[src/rtl/serial_adder.sv]
// rtl/serial_adder.sv - bit-serial ripple adder with registered carry (optional Overflow via SERIAL_ADDER_OVF_EN)
module serial_adder #(
  parameter int WIDTH = 8
) (
  input  logic             Clk,
  input  logic             Reset,
  input  logic             Start,
  input  logic [WIDTH-1:0] A,
  input  logic [WIDTH-1:0] B,
  input  logic             Cin,
  output logic             Busy,
  output logic             Done,
  output logic [WIDTH-1:0] Sum,
`ifdef SERIAL_ADDER_OVF_EN
  output logic             Carry,
  output logic             Overflow
`else
  output logic             Carry
`endif
);

  localparam int CW = $clog2(WIDTH);
  localparam logic [CW-1:0] LAST_BIT = CW'(WIDTH - 1);

  typedef enum logic [1:0] {
    IDLE  = 2'd0,
    SHIFT = 2'd1,
    DONE  = 2'd2
  } state_t;

  state_t           state_q, state_d;
  logic [WIDTH-1:0] a_q, a_d;
  logic [WIDTH-1:0] b_q, b_d;
  logic [WIDTH-1:0] res_q, res_d;
  logic             c_q, c_d;
  logic [CW-1:0]    cnt_q, cnt_d;
  logic [WIDTH-1:0] sum_q, sum_d;
  logic             carry_q, carry_d;
  logic             busy_q, busy_d;
  logic             done_q, done_d;
`ifdef SERIAL_ADDER_OVF_EN
  logic             ovf_q, ovf_d;
`endif

  // Full adder on the current LSBs, built as two half adders plus an OR.
  logic ha1_s, ha1_c, ha2_s, ha2_c, c_nxt;
  assign ha1_s = a_q[0] ^ b_q[0];
  assign ha1_c = a_q[0] & b_q[0];
  assign ha2_s = ha1_s ^ c_q;
  assign ha2_c = ha1_s & c_q;
  assign c_nxt = ha1_c | ha2_c;

  // Next-state and datapath: capture in IDLE, one bit per edge in SHIFT, publish on the last bit.
  always_comb begin
    state_d = state_q;
    a_d     = a_q;
    b_d     = b_q;
    res_d   = res_q;
    c_d     = c_q;
    cnt_d   = cnt_q;
    sum_d   = sum_q;
    carry_d = carry_q;
    busy_d  = 1'b0;
    done_d  = 1'b0;
`ifdef SERIAL_ADDER_OVF_EN
    ovf_d   = ovf_q;
`endif
    case (state_q)
      IDLE: begin
        if (Start) begin
          a_d     = A;
          b_d     = B;
          c_d     = Cin;
          res_d   = '0;
          cnt_d   = '0;
          busy_d  = 1'b1;
          state_d = SHIFT;
        end
      end
      SHIFT: begin
        res_d = {ha2_s, res_q[WIDTH-1:1]};
        a_d   = a_q >> 1;
        b_d   = b_q >> 1;
        c_d   = c_nxt;
        if (cnt_q == LAST_BIT) begin
          sum_d   = {ha2_s, res_q[WIDTH-1:1]};
          carry_d = c_nxt;
`ifdef SERIAL_ADDER_OVF_EN
          // c_q here is the carry into the MSB, c_nxt the carry out of it.
          ovf_d   = c_q ^ c_nxt;
`endif
          done_d  = 1'b1;
          state_d = DONE;
        end else begin
          cnt_d  = cnt_q + CW'(1);
          busy_d = 1'b1;
        end
      end
      DONE: begin
        state_d = IDLE;
      end
      default: begin
        state_d = IDLE;
      end
    endcase
  end

  // State and datapath registers; reset aborts any operation in flight.
  always_ff @(posedge Clk or posedge Reset) begin
    if (Reset) begin
      state_q <= IDLE;
      a_q     <= '0;
      b_q     <= '0;
      res_q   <= '0;
      c_q     <= 1'b0;
      cnt_q   <= '0;
      sum_q   <= '0;
      carry_q <= 1'b0;
      busy_q  <= 1'b0;
      done_q  <= 1'b0;
`ifdef SERIAL_ADDER_OVF_EN
      ovf_q   <= 1'b0;
`endif
    end else begin
      state_q <= state_d;
      a_q     <= a_d;
      b_q     <= b_d;
      res_q   <= res_d;
      c_q     <= c_d;
      cnt_q   <= cnt_d;
      sum_q   <= sum_d;
      carry_q <= carry_d;
      busy_q  <= busy_d;
      done_q  <= done_d;
`ifdef SERIAL_ADDER_OVF_EN
      ovf_q   <= ovf_d;
`endif
    end
  end

  assign Busy  = busy_q;
  assign Done  = done_q;
  assign Sum   = sum_q;
  assign Carry = carry_q;
`ifdef SERIAL_ADDER_OVF_EN
  assign Overflow = ovf_q;
`endif

endmodule
[config.mk]
export PLATFORM = asap7
export DESIGN_NAME = serial_adder
export DESIGN_NICKNAME = d
export VERILOG_FILES = /design/src/rtl/serial_adder.sv
export SDC_FILE = /design/constraint.sdc
export NUM_CORES = 1
export LEC_CHECK = 0
export BUFFER_PORTS_ARGS = -buffer_cell BUFx2_ASAP7_75t_R
export CORE_MARGIN = 1
export CORE_UTILIZATION = 47
export CORNER = TC
export DETAILED_ROUTE_END_ITERATION = 8
export PLACE_DENSITY = 0.69
export SYNTH_ARGS = -nofsm -noshare
export SYNTH_HDL_FRONTEND = slang
export SYNTH_SLANG_ARGS = --single-unit
[constraint.sdc]
# times in ps, capacitances in fF
create_clock -name Clk -period 450 [get_ports Clk]
set_input_delay 22.5 -clock Clk [delete_from_list [all_inputs] [get_ports Clk]]
set_output_delay 22.5 -clock Clk [all_outputs]
set_load 0.5 [all_outputs]
==> impl_metrics.json, run 1 <==
{
  "hold_ws_ps": -7.47,
  "final.min_clock_period_ps": 332,
  "path_clk_slew_ps": 38,
  "drc": 0,
  "wirelength_um": 436,
  "synth_seq_area_share_pct": 53.7,
  "hold_violations": 4,
  "ios": 31,
  "gr-total-overflow": 0,
  "synth_area_um2": 28.2,
  "rows": 28,
  "root_buffer": "BUFx2",
  "cts.sinks": 40,
  "crit_path_cell_trace": "INVx8 > AND4x1 > OA21x2",
  "violations": "hold timing",
  "cts_tree": "built",
  "register_area_um2": 15.2,
  "core_region_area_um2": 58.0,
  "cellLeakagePower_nw": 19.4,
  "drv_cap": 0,
  "synthDistinctLibCells": 24,
  "hp-class": "in -> async",
  "slew_headroom_pct": 44.3,
  "status": "finished with violations",
  "cts_max_level": 2,
  "endpoint_kind": "flop",
  "wl_m3_um": 221,
  "post_drt_wl_per_cell_um": 1.41,
  "power.density_mw_per_mm2": 16000,
  "vias": 1829,
  "ant_nets": 0,
  "vdd_drop_max_v": 0.00301,
  "drtIter0Drc": 59,
  "fp.dieW_um": 9.75,
  "clockBufferDepth": 2,
  "drv_slew": 0,
  "wl_m2_um": 163,
  "cp.required_ps": 486,
  "grt_usage_pct": 5.83,
  "finalCritPeriodShare_pct": 73.8,
  "skew_ps": 5.97,
  "gp_congestion": 0.490,
  "finalSetupTns_ps": 0,
  "postCtsSetupRepairBufs": 0,
  "grt_pass1_wl_um": 729,
  "slowest_stage": "DFFASRHQNx1",
  "n_antenna_cell": 0,
  "numCtsBuffers": 5,
  "grt_pass1_vias": 1746,
  "start_kind": "flop",
  "critPathKind": "reg -> reg",
  "drive_gt1_share_pct": 30.4,
  "multi_input_area_um2": 9.96,
  "first_pass_iters": 3,
  "clk_latency_ps": 54,
  "start_util_pct": 48.7,
  "rsz0062_at_grt": "false",
  "max_clock_freq_ghz": 3.01,
  "critical_path.max_fanout": 20,
  "dpl.hpwl_um": 304,
  "crit_arrival_ps": 368,
  "wl_m4_um": 32,
  "die-area_um2": 95.0,
  "vias_per_cell": 5.92,
  "syn_inst": 180,
  "synth_area_per_cell_um2": 0.157,
  "numPortBuffers": 30,
  "die_h_um": 9.75,
  "fillers": 328,
  "finalSetupViolCount": 0,
  "synth-seq-cells": 40,
  "nNetsFinal": 273,
  "tightest_slew_ps": 178,
  "area_growth_pct": 19.8,
  "grt_max_degree": 41,
  "yosys_warnings": 1,
  "critPathMaxStageDelay_ps": 132
}
state kept, by name, indices dropped and copies added, names as in the netlist:
| register | flops |
|---|---|
| Busy | 1 |
| Carry | 1 |
| Done | 1 |
| Sum | 8 |
| a_q | 8 |
| b_q | 8 |
| c_q | 1 |
| cnt_q | 3 |
| res_q | 7 |
| state_q | 2 |
worst paths after layout:
| path | startpoint | end | slack [ps] | depth (start not counted) |
|---|---|---|---|---|
| max | state_q[0] | Carry | 118 | 3 |
| min | Reset | b_q[6] | -7 | 3 |
| max reg2reg | state_q[0] | Carry | 118 | 3 |
| min reg2reg | a_q[6] | a_q[6] | 56 | 1 |
| max in group asynchronous | Reset | Sum[7] | 406 | 3 |
| min in group Clk | B[6] | b_q[6] | 0.8 | 4 |
area by class of cell:
cell class / count / area share (%)
Inverter: 35 / 4.87
Timing Repair Buffer: 37 / 8.02
Clock buffer: 8 / 2.80
Tap cell: 56 / 4.83
Sequential cell: 40 / 44.8
Multi-Input combinational cell: 93 / 29.5
Tie cell: 40 / 5.17
metal layers:
layer	vias up	share of wire (%)	GRT usage (%)
M6	0	0	0
M2	1025	37	12.0
M5	0	4.4	2.73
M7	-	0	0
M4	22	7.3	1.98
M3	80	51	11.8
M1	702	-	-
cell families after synthesis:
kind of cell	count (synthesis)	share of synthesized area, %
flip-flops	40	53.7
AND/OR/NAND/NOR	34	10.7
adder cells (fa/ha/maj)	1	0.724
buffers and inverters	46	10.8
AO/OA/AOI/OAI	58	23.8
other	1	0.155
where the power goes:
part | leakage, nW | internal, mW | switching (mW)
sequential | 6.94 | 0.176 | 0.0461
clock | 1.19 | 0.0373 | 0.0337
combinational | 11.3 | 0.127 | 0.119
stage by stage:
step	util [%]	power (mW)	std cells	worst slack [ps]	cell area, um2
global placement	55.9	0.470	295	133	32.4
detailed placement	55.9	0.474	295	128	32.4
global route	58.3	0.560	309	110	33.8
floorplan	-	0.457	219	221	29.9
finish	58.3	0.539	309	118	33.8
CTS	58.1	0.542	307	123	33.7
critical path: cells and delay by family, from the launching register on:
family	cells	cell delay (ps)
compound gates	1	45
simple gates	1	98
buf+inv	1	28
flops	1	132
synthesized netlist by cell type (all sizes together):
library cell	number	share of area, %
AND2	2	0.62
AND4	2	0.72
AO21	3	0.93
AO32	2	0.83
AOI21	15	6.2
BUF	11	5.0
DFFASRHQN	40	54
FA	1	0.72
INV	35	5.8
NAND2	11	3.4
NOR2	3	0.93
OA21	11	4.0
OA211	17	7.0
OAI21	3	1.2
OAI22	7	3.6
OR3	14	4.3
OR4	2	0.72
TIEHI	1	0.16
repair_timing:
action	CTS	global route
hold buffers	4	2
resized for setup	0	0
hold endpoints to repair	4	2
endpoints found under the setup margin	0	0
cells in the final DEF, fill, tap and decap left out:
cell type    instances
INVx2                1
BUFx3                1
OA211x2             17
OAI22x1              7
TIEHIx1             40
BUFx8                1
NOR2x1               3
AND4x1               2
NAND2x1             11
OR4x1                2
OA21x2              11
OAI21x1              3
AO21x1               3
FAx1                 1
INVx8                1
DFFASRHQNx1         40
INVx1               33
AOI21x1             15
OR3x1               14
BUFx10               2
BUFx2               41
AND2x2               2
AO32x1               2
Note: power is estimated with default switching activity, not from simulation.
==> run 2, diff against run 1 <==
==> constraint.sdc (replaced) <==
# times in ps, capacitances in fF
create_clock -name Clk -period 332 [get_ports Clk]
set_input_delay 16.6 -clock Clk [delete_from_list [all_inputs] [get_ports Clk]]
set_output_delay 16.6 -clock Clk [all_outputs]
set_load 0.5 [all_outputs]
==> run 2 against run 1 <==
The flow now finishes without violations; maximum frequency increased by 28%; via count increased by 4.2%; critical path depth increased by 1; sequential cell count unchanged; final cell count increased by 5.8%; non-clock buffer count increased by 18; clock power increased by 37%; sequential share of layout area decreased by 1.7 points; critical endpoint is now a_q[6]; largest power group unchanged.
==> impl_metrics.json, run 2 (synthesis gave the netlist of run 1 again) <==
{
  "pwr-share-seq_pct": 39.8,
  "m2_usage_pct": 13.1,
  "vias_per_cell": 5.83,
  "skew_ps": 4.49,
  "die-area_um2": 95.0,
  "ant_nets": 0,
  "drc": 0,
  "critical_path.max_fanout": 16,
  "wirelength_um": 449,
  "gr-usage-m3_pct": 12.3,
  "p_int_uw": 466,
  "vdd_drop_max_v": 0.00421,
  "final_cell_mix": "BUFx2, DFFASRHQNx1, TIEHIx1",
  "power.density_mw_per_mm2": 21000,
  "cellLeakagePower_nw": 20.9,
  "hold_violations": 0,
  "rows": 28,
  "start_kind": "flop",
  "slew_headroom_pct": 59.4,
  "post_drt_wl_per_cell_um": 1.37,
  "holdBufCountCts": 21,
  "n_antenna_cell": 0,
  "start_util_pct": 48.7,
  "multi_input_area_um2": 9.96,
  "layout_commonest_cell": "BUFx2",
  "drive_gt1_share_pct": 35.1,
  "ios": 31,
  "numCtsBuffers": 5,
  "grt_pass1_wl_um": 779,
  "die_h_um": 9.75,
  "drv_cap": 0,
  "root_buffer": "BUFx2",
  "drv_slew": 0,
  "dpl.hpwl_um": 302,
  "fp.dieW_um": 9.75,
  "fin_util_pct": 60.7,
  "finalSetupTns_ps": 0,
  "crit_arrival_ps": 295,
  "grt_pass1_vias": 1785,
  "combPwrFrac_pct": 47.1,
  "gr-total-overflow": 0,
  "report.power.total_uw": 737,
  "cts_resized": 0,
  "area_growth_pct": 24.7,
  "cp.required_ps": 367,
  "first_pass_iters": 2,
  "max_clock_freq_ghz": 3.84,
  "path_clk_slew_ps": 37,
  "grt_usage_pct": 6.22,
  "tightest_slew_ps": 130,
  "finalSetupViolCount": 0,
  "rsz0062_at_grt": "false",
  "drtIter0Drc": 29,
  "p_clk_share_pct": 13.1,
  "fillers": 339,
  "cts_max_level": 2,
  "vias": 1905,
  "grt_util_m4_pct": 2.45,
  "endpoint_kind": "flop",
  "hold_ws_ps": 9.45,
  "busiest_layer": "M2",
  "cts_tree": "built",
  "status": "complete, no violations",
  "register_area_um2": 15.2,
  "postCtsSetupRepairBufs": 0,
  "grt_max_degree": 41,
  "nNetsFinal": 291,
  "critPathKind": "reg -> reg",
  "power.switching_uw": 271,
  "clk_latency_ps": 54,
  "hp-class": "in -> reg",
  "core_region_area_um2": 58.0,
  "final.min_clock_period_ps": 260,
  "gp_congestion": 0.488,
  "cts.sinks": 40,
  "finalCritPeriodShare_pct": 78.4,
  "clockBufferDepth": 2,
  "swShare_pct": 36.8,
  "numPortBuffers": 30
}
run 2: changes by cell type in the layout (fill, tap and decap cells not counted), sizes merged:
| cell | before | now |
|---|---|---|
| BUF | 45 | 63 |
run 2: layer usage:
metal	wire length (um)	vias up	part of all wire, %
M7	0	-	0
M6	0	0	0
M5	19	0	4.2
M4	32	18	7.1
M3	215	79	48
M2	182	1070	41
M1	-	738	-
run 2: area by class of cell:
type / instances / area share (%)
timing repair buffer: 55 / 11.6
multi-input combinational: 93 / 28.3
inverter: 35 / 4.68
sequential: 40 / 43.1
clock buffer: 8 / 2.69
tap: 56 / 4.64
tie: 40 / 4.98
run 2: worst paths after layout:
path                             from        to  slack [ps]  depth (start not counted)
max                        state_q[1]    a_q[6]          72                          4
min                              B[5]    b_q[5]           9                          5
max reg2reg                state_q[1]    a_q[6]          72                          4
min reg2reg                    a_q[5]    a_q[5]          55                          1
max in group asynchronous       Reset  res_q[7]         279                          4
min in group asynchronous       Reset  cnt_q[2]          10                          4
run 2: worst max-delay path: stages, from the launching register on:
cell,delay (ps)
DFFASRHQNx1,99
INVx2,50
OR3x1,39
OA211x2,37
AOI21x1,13
run 2: power groups by stage:
stage / logic (mW) / registers, mW / clock network, mW
2_1_floorplan: 0.331 / 0.288 / 0
3_3_place_gp: 0.341 / 0.299 / 0
3_5_place_dp: 0.345 / 0.299 / 0
4_1_cts: 0.349 / 0.294 / 0.0974
5_1_grt: 0.366 / 0.298 / 0.102
6_report: 0.347 / 0.293 / 0.0968
run 2: through the flow:
step                setup WS (ps)  cells  cell area, um2
finish                       71.6    327            35.2
detailed placement           74.9    298            32.7
floorplan                     103    219            29.9
CTS                          71.3    327            35.2
global route                 64.0    327            35.2
global placement             78.8    298            32.7
==> run 3, diff against run 2 <==
==> constraint.sdc (replaced) <==
# times in ps, capacitances in fF
create_clock -name Clk -period 251 [get_ports Clk]
set_input_delay 12.55 -clock Clk [delete_from_list [all_inputs] [get_ports Clk]]
set_output_delay 12.55 -clock Clk [all_outputs]
set_load 0.5 [all_outputs]
==> run 3 against run 2 <==
Critical path depth did not move; largest power group unchanged; non-clock buffer count rose by 7; critical path type unchanged; setup slack got worse by 56 ps; final cell count rose by 2.1%; critical endpoint is now b_q[1]; sequential power rose by 31%; sequential share of layout area fell by 0.74 points; register-to-register slack got worse by 56 ps.
==> impl_metrics.json, run 3 (synthesis gave the netlist of run 1 again) <==
{
  "max_clock_freq_ghz": 4.25,
  "power.density_mw_per_mm2": 27500,
  "numPortBuffers": 30,
  "rows": 28,
  "crit_path_cell_trace": "INVx8 > OA21x2 > OA211x2 > AOI21x1",
  "tightest_slew_ps": 131,
  "ant_nets": 0,
  "grt_max_degree": 41,
  "cp.required_ps": 284,
  "layout_commonest_cell": "BUFx2",
  "vias_per_cell": 5.70,
  "start_kind": "flop",
  "cts_tree": "built",
  "nNetsFinal": 298,
  "wl_m3_um": 226,
  "grt_pass1_vias": 1723,
  "grt_pass1_wl_um": 771,
  "gr-total-overflow": 0,
  "final_cell_mix": "BUFx2, DFFASRHQNx1, TIEHIx1",
  "cp-startpoint": "state_q[0]",
  "start_util_pct": 48.7,
  "fin_cells": 334,
  "rsz0062_at_grt": "false",
  "cts.sinks": 40,
  "postCtsSetupRepairBufs": 0,
  "gp_congestion": 0.503,
  "die_h_um": 9.75,
  "drv_cap": 0,
  "core_region_area_um2": 58.0,
  "worstReg2RegEnd": "b_q[1]",
  "area_growth_pct": 26.8,
  "clk_latency_ps": 53,
  "drive_gt1_share_pct": 36.7,
  "root_buffer": "BUFx2",
  "wl_m2_um": 180,
  "crit_arrival_ps": 268,
  "wirelength_um": 456,
  "reg2reg_from": "state_q[0]",
  "cts_resized": 0,
  "cts_max_level": 2,
  "clockBufferDepth": 2,
  "vdd_drop_max_v": 0.00596,
  "reg2reg_setup_slack_ps": 16,
  "path_clk_slew_ps": 36,
  "slew_headroom_pct": 59.1,
  "finalCritPeriodShare_pct": 93.8,
  "first_pass_iters": 2,
  "drc": 0,
  "hold_ws_ps": 6.21,
  "finalSetupViolCount": 0,
  "critPathCapture": "b_q[1]",
  "n_antenna_cell": 0,
  "die-area_um2": 95.0,
  "hold_violations": 0,
  "status": "complete, no violations",
  "hp-class": "in -> async",
  "drv_slew": 0,
  "skew_ps": 5.08,
  "finalSetupTns_ps": 0,
  "numCtsBuffers": 5,
  "dpl.hpwl_um": 320,
  "vias": 1904,
  "post_drt_wl_per_cell_um": 1.37,
  "holdBufCountCts": 21,
  "endpoint_kind": "flop",
  "critPathMaxStageDelay_ps": 92,
  "grt_usage_pct": 6.20,
  "wl_m4_um": 31,
  "final.min_clock_period_ps": 235,
  "fp.dieW_um": 9.75,
  "critical_path.max_fanout": 16,
  "cellLeakagePower_nw": 22.1,
  "ios": 31,
  "drtIter0Drc": 34,
  "slowest_stage": "DFFASRHQNx1",
  "dp.cells": 305,
  "critPathKind": "reg -> reg",
  "ff2ff_path_depth": 4
}
run 3: worst min path at each step:
stage / startpoint / to / slack [ps] / cells after the start
after floorplan: A[7] / a_q[7] / 23 / 1
after global placement: B[7] / b_q[7] / 40 / 2
after detailed placement: B[7] / b_q[7] / 41 / 2
after CTS: B[5] / b_q[5] / 6 / 5
after global routing: B[5] / b_q[5] / 5 / 5
final: Reset / cnt_q[2] / 6 / 4
run 3: stage by stage:
stage	instance area, um2	power (mW)	setup slack, ps	utilization (%)
global placement	33.5	0.878	20.2	57.8
detailed placement	33.5	0.884	18.4	57.8
global route	35.8	1.02	9.14	61.7
floorplan	29.9	0.820	21.5	-
CTS	35.8	0.988	16.7	61.7
finish	35.8	0.983	15.5	61.7
run 3: power by group:
group          total, mW  switching (mW)  internal (mW)  leakage [nW]
Clock              0.103          0.0605         0.0425         0.793
Combinational      0.495           0.236          0.259          14.3
Sequential         0.385          0.0699          0.315          6.94
run 3: area by class of cell:
cell class                 count  area (um2)
clock inverter                 1      0.0729
multi-input combinational     93        9.96
fill                         318        22.2
sequential                    40        15.2
inverter                      35        1.65
tap                           56        1.63
timing repair buffer          62        4.91
clock buffer                   7       0.642
tie                           40        1.75
run 3: critical path, delay by kind of cell (launching register included):
family          cells  cell delay, ps
compound gates      3             104
buf+inv             1              17
flops               1              92
run 3: routing by layer:
layer  GRT usage (%)  part of all wire, %  up-vias
M3              11.9                   50       68
M1                 -                    -      752
M6                 0                    0        0
M2              13.6                   39     1063
M4              2.53                  6.8       21
M7                 0                    0        -
M5              2.42                  3.9        0
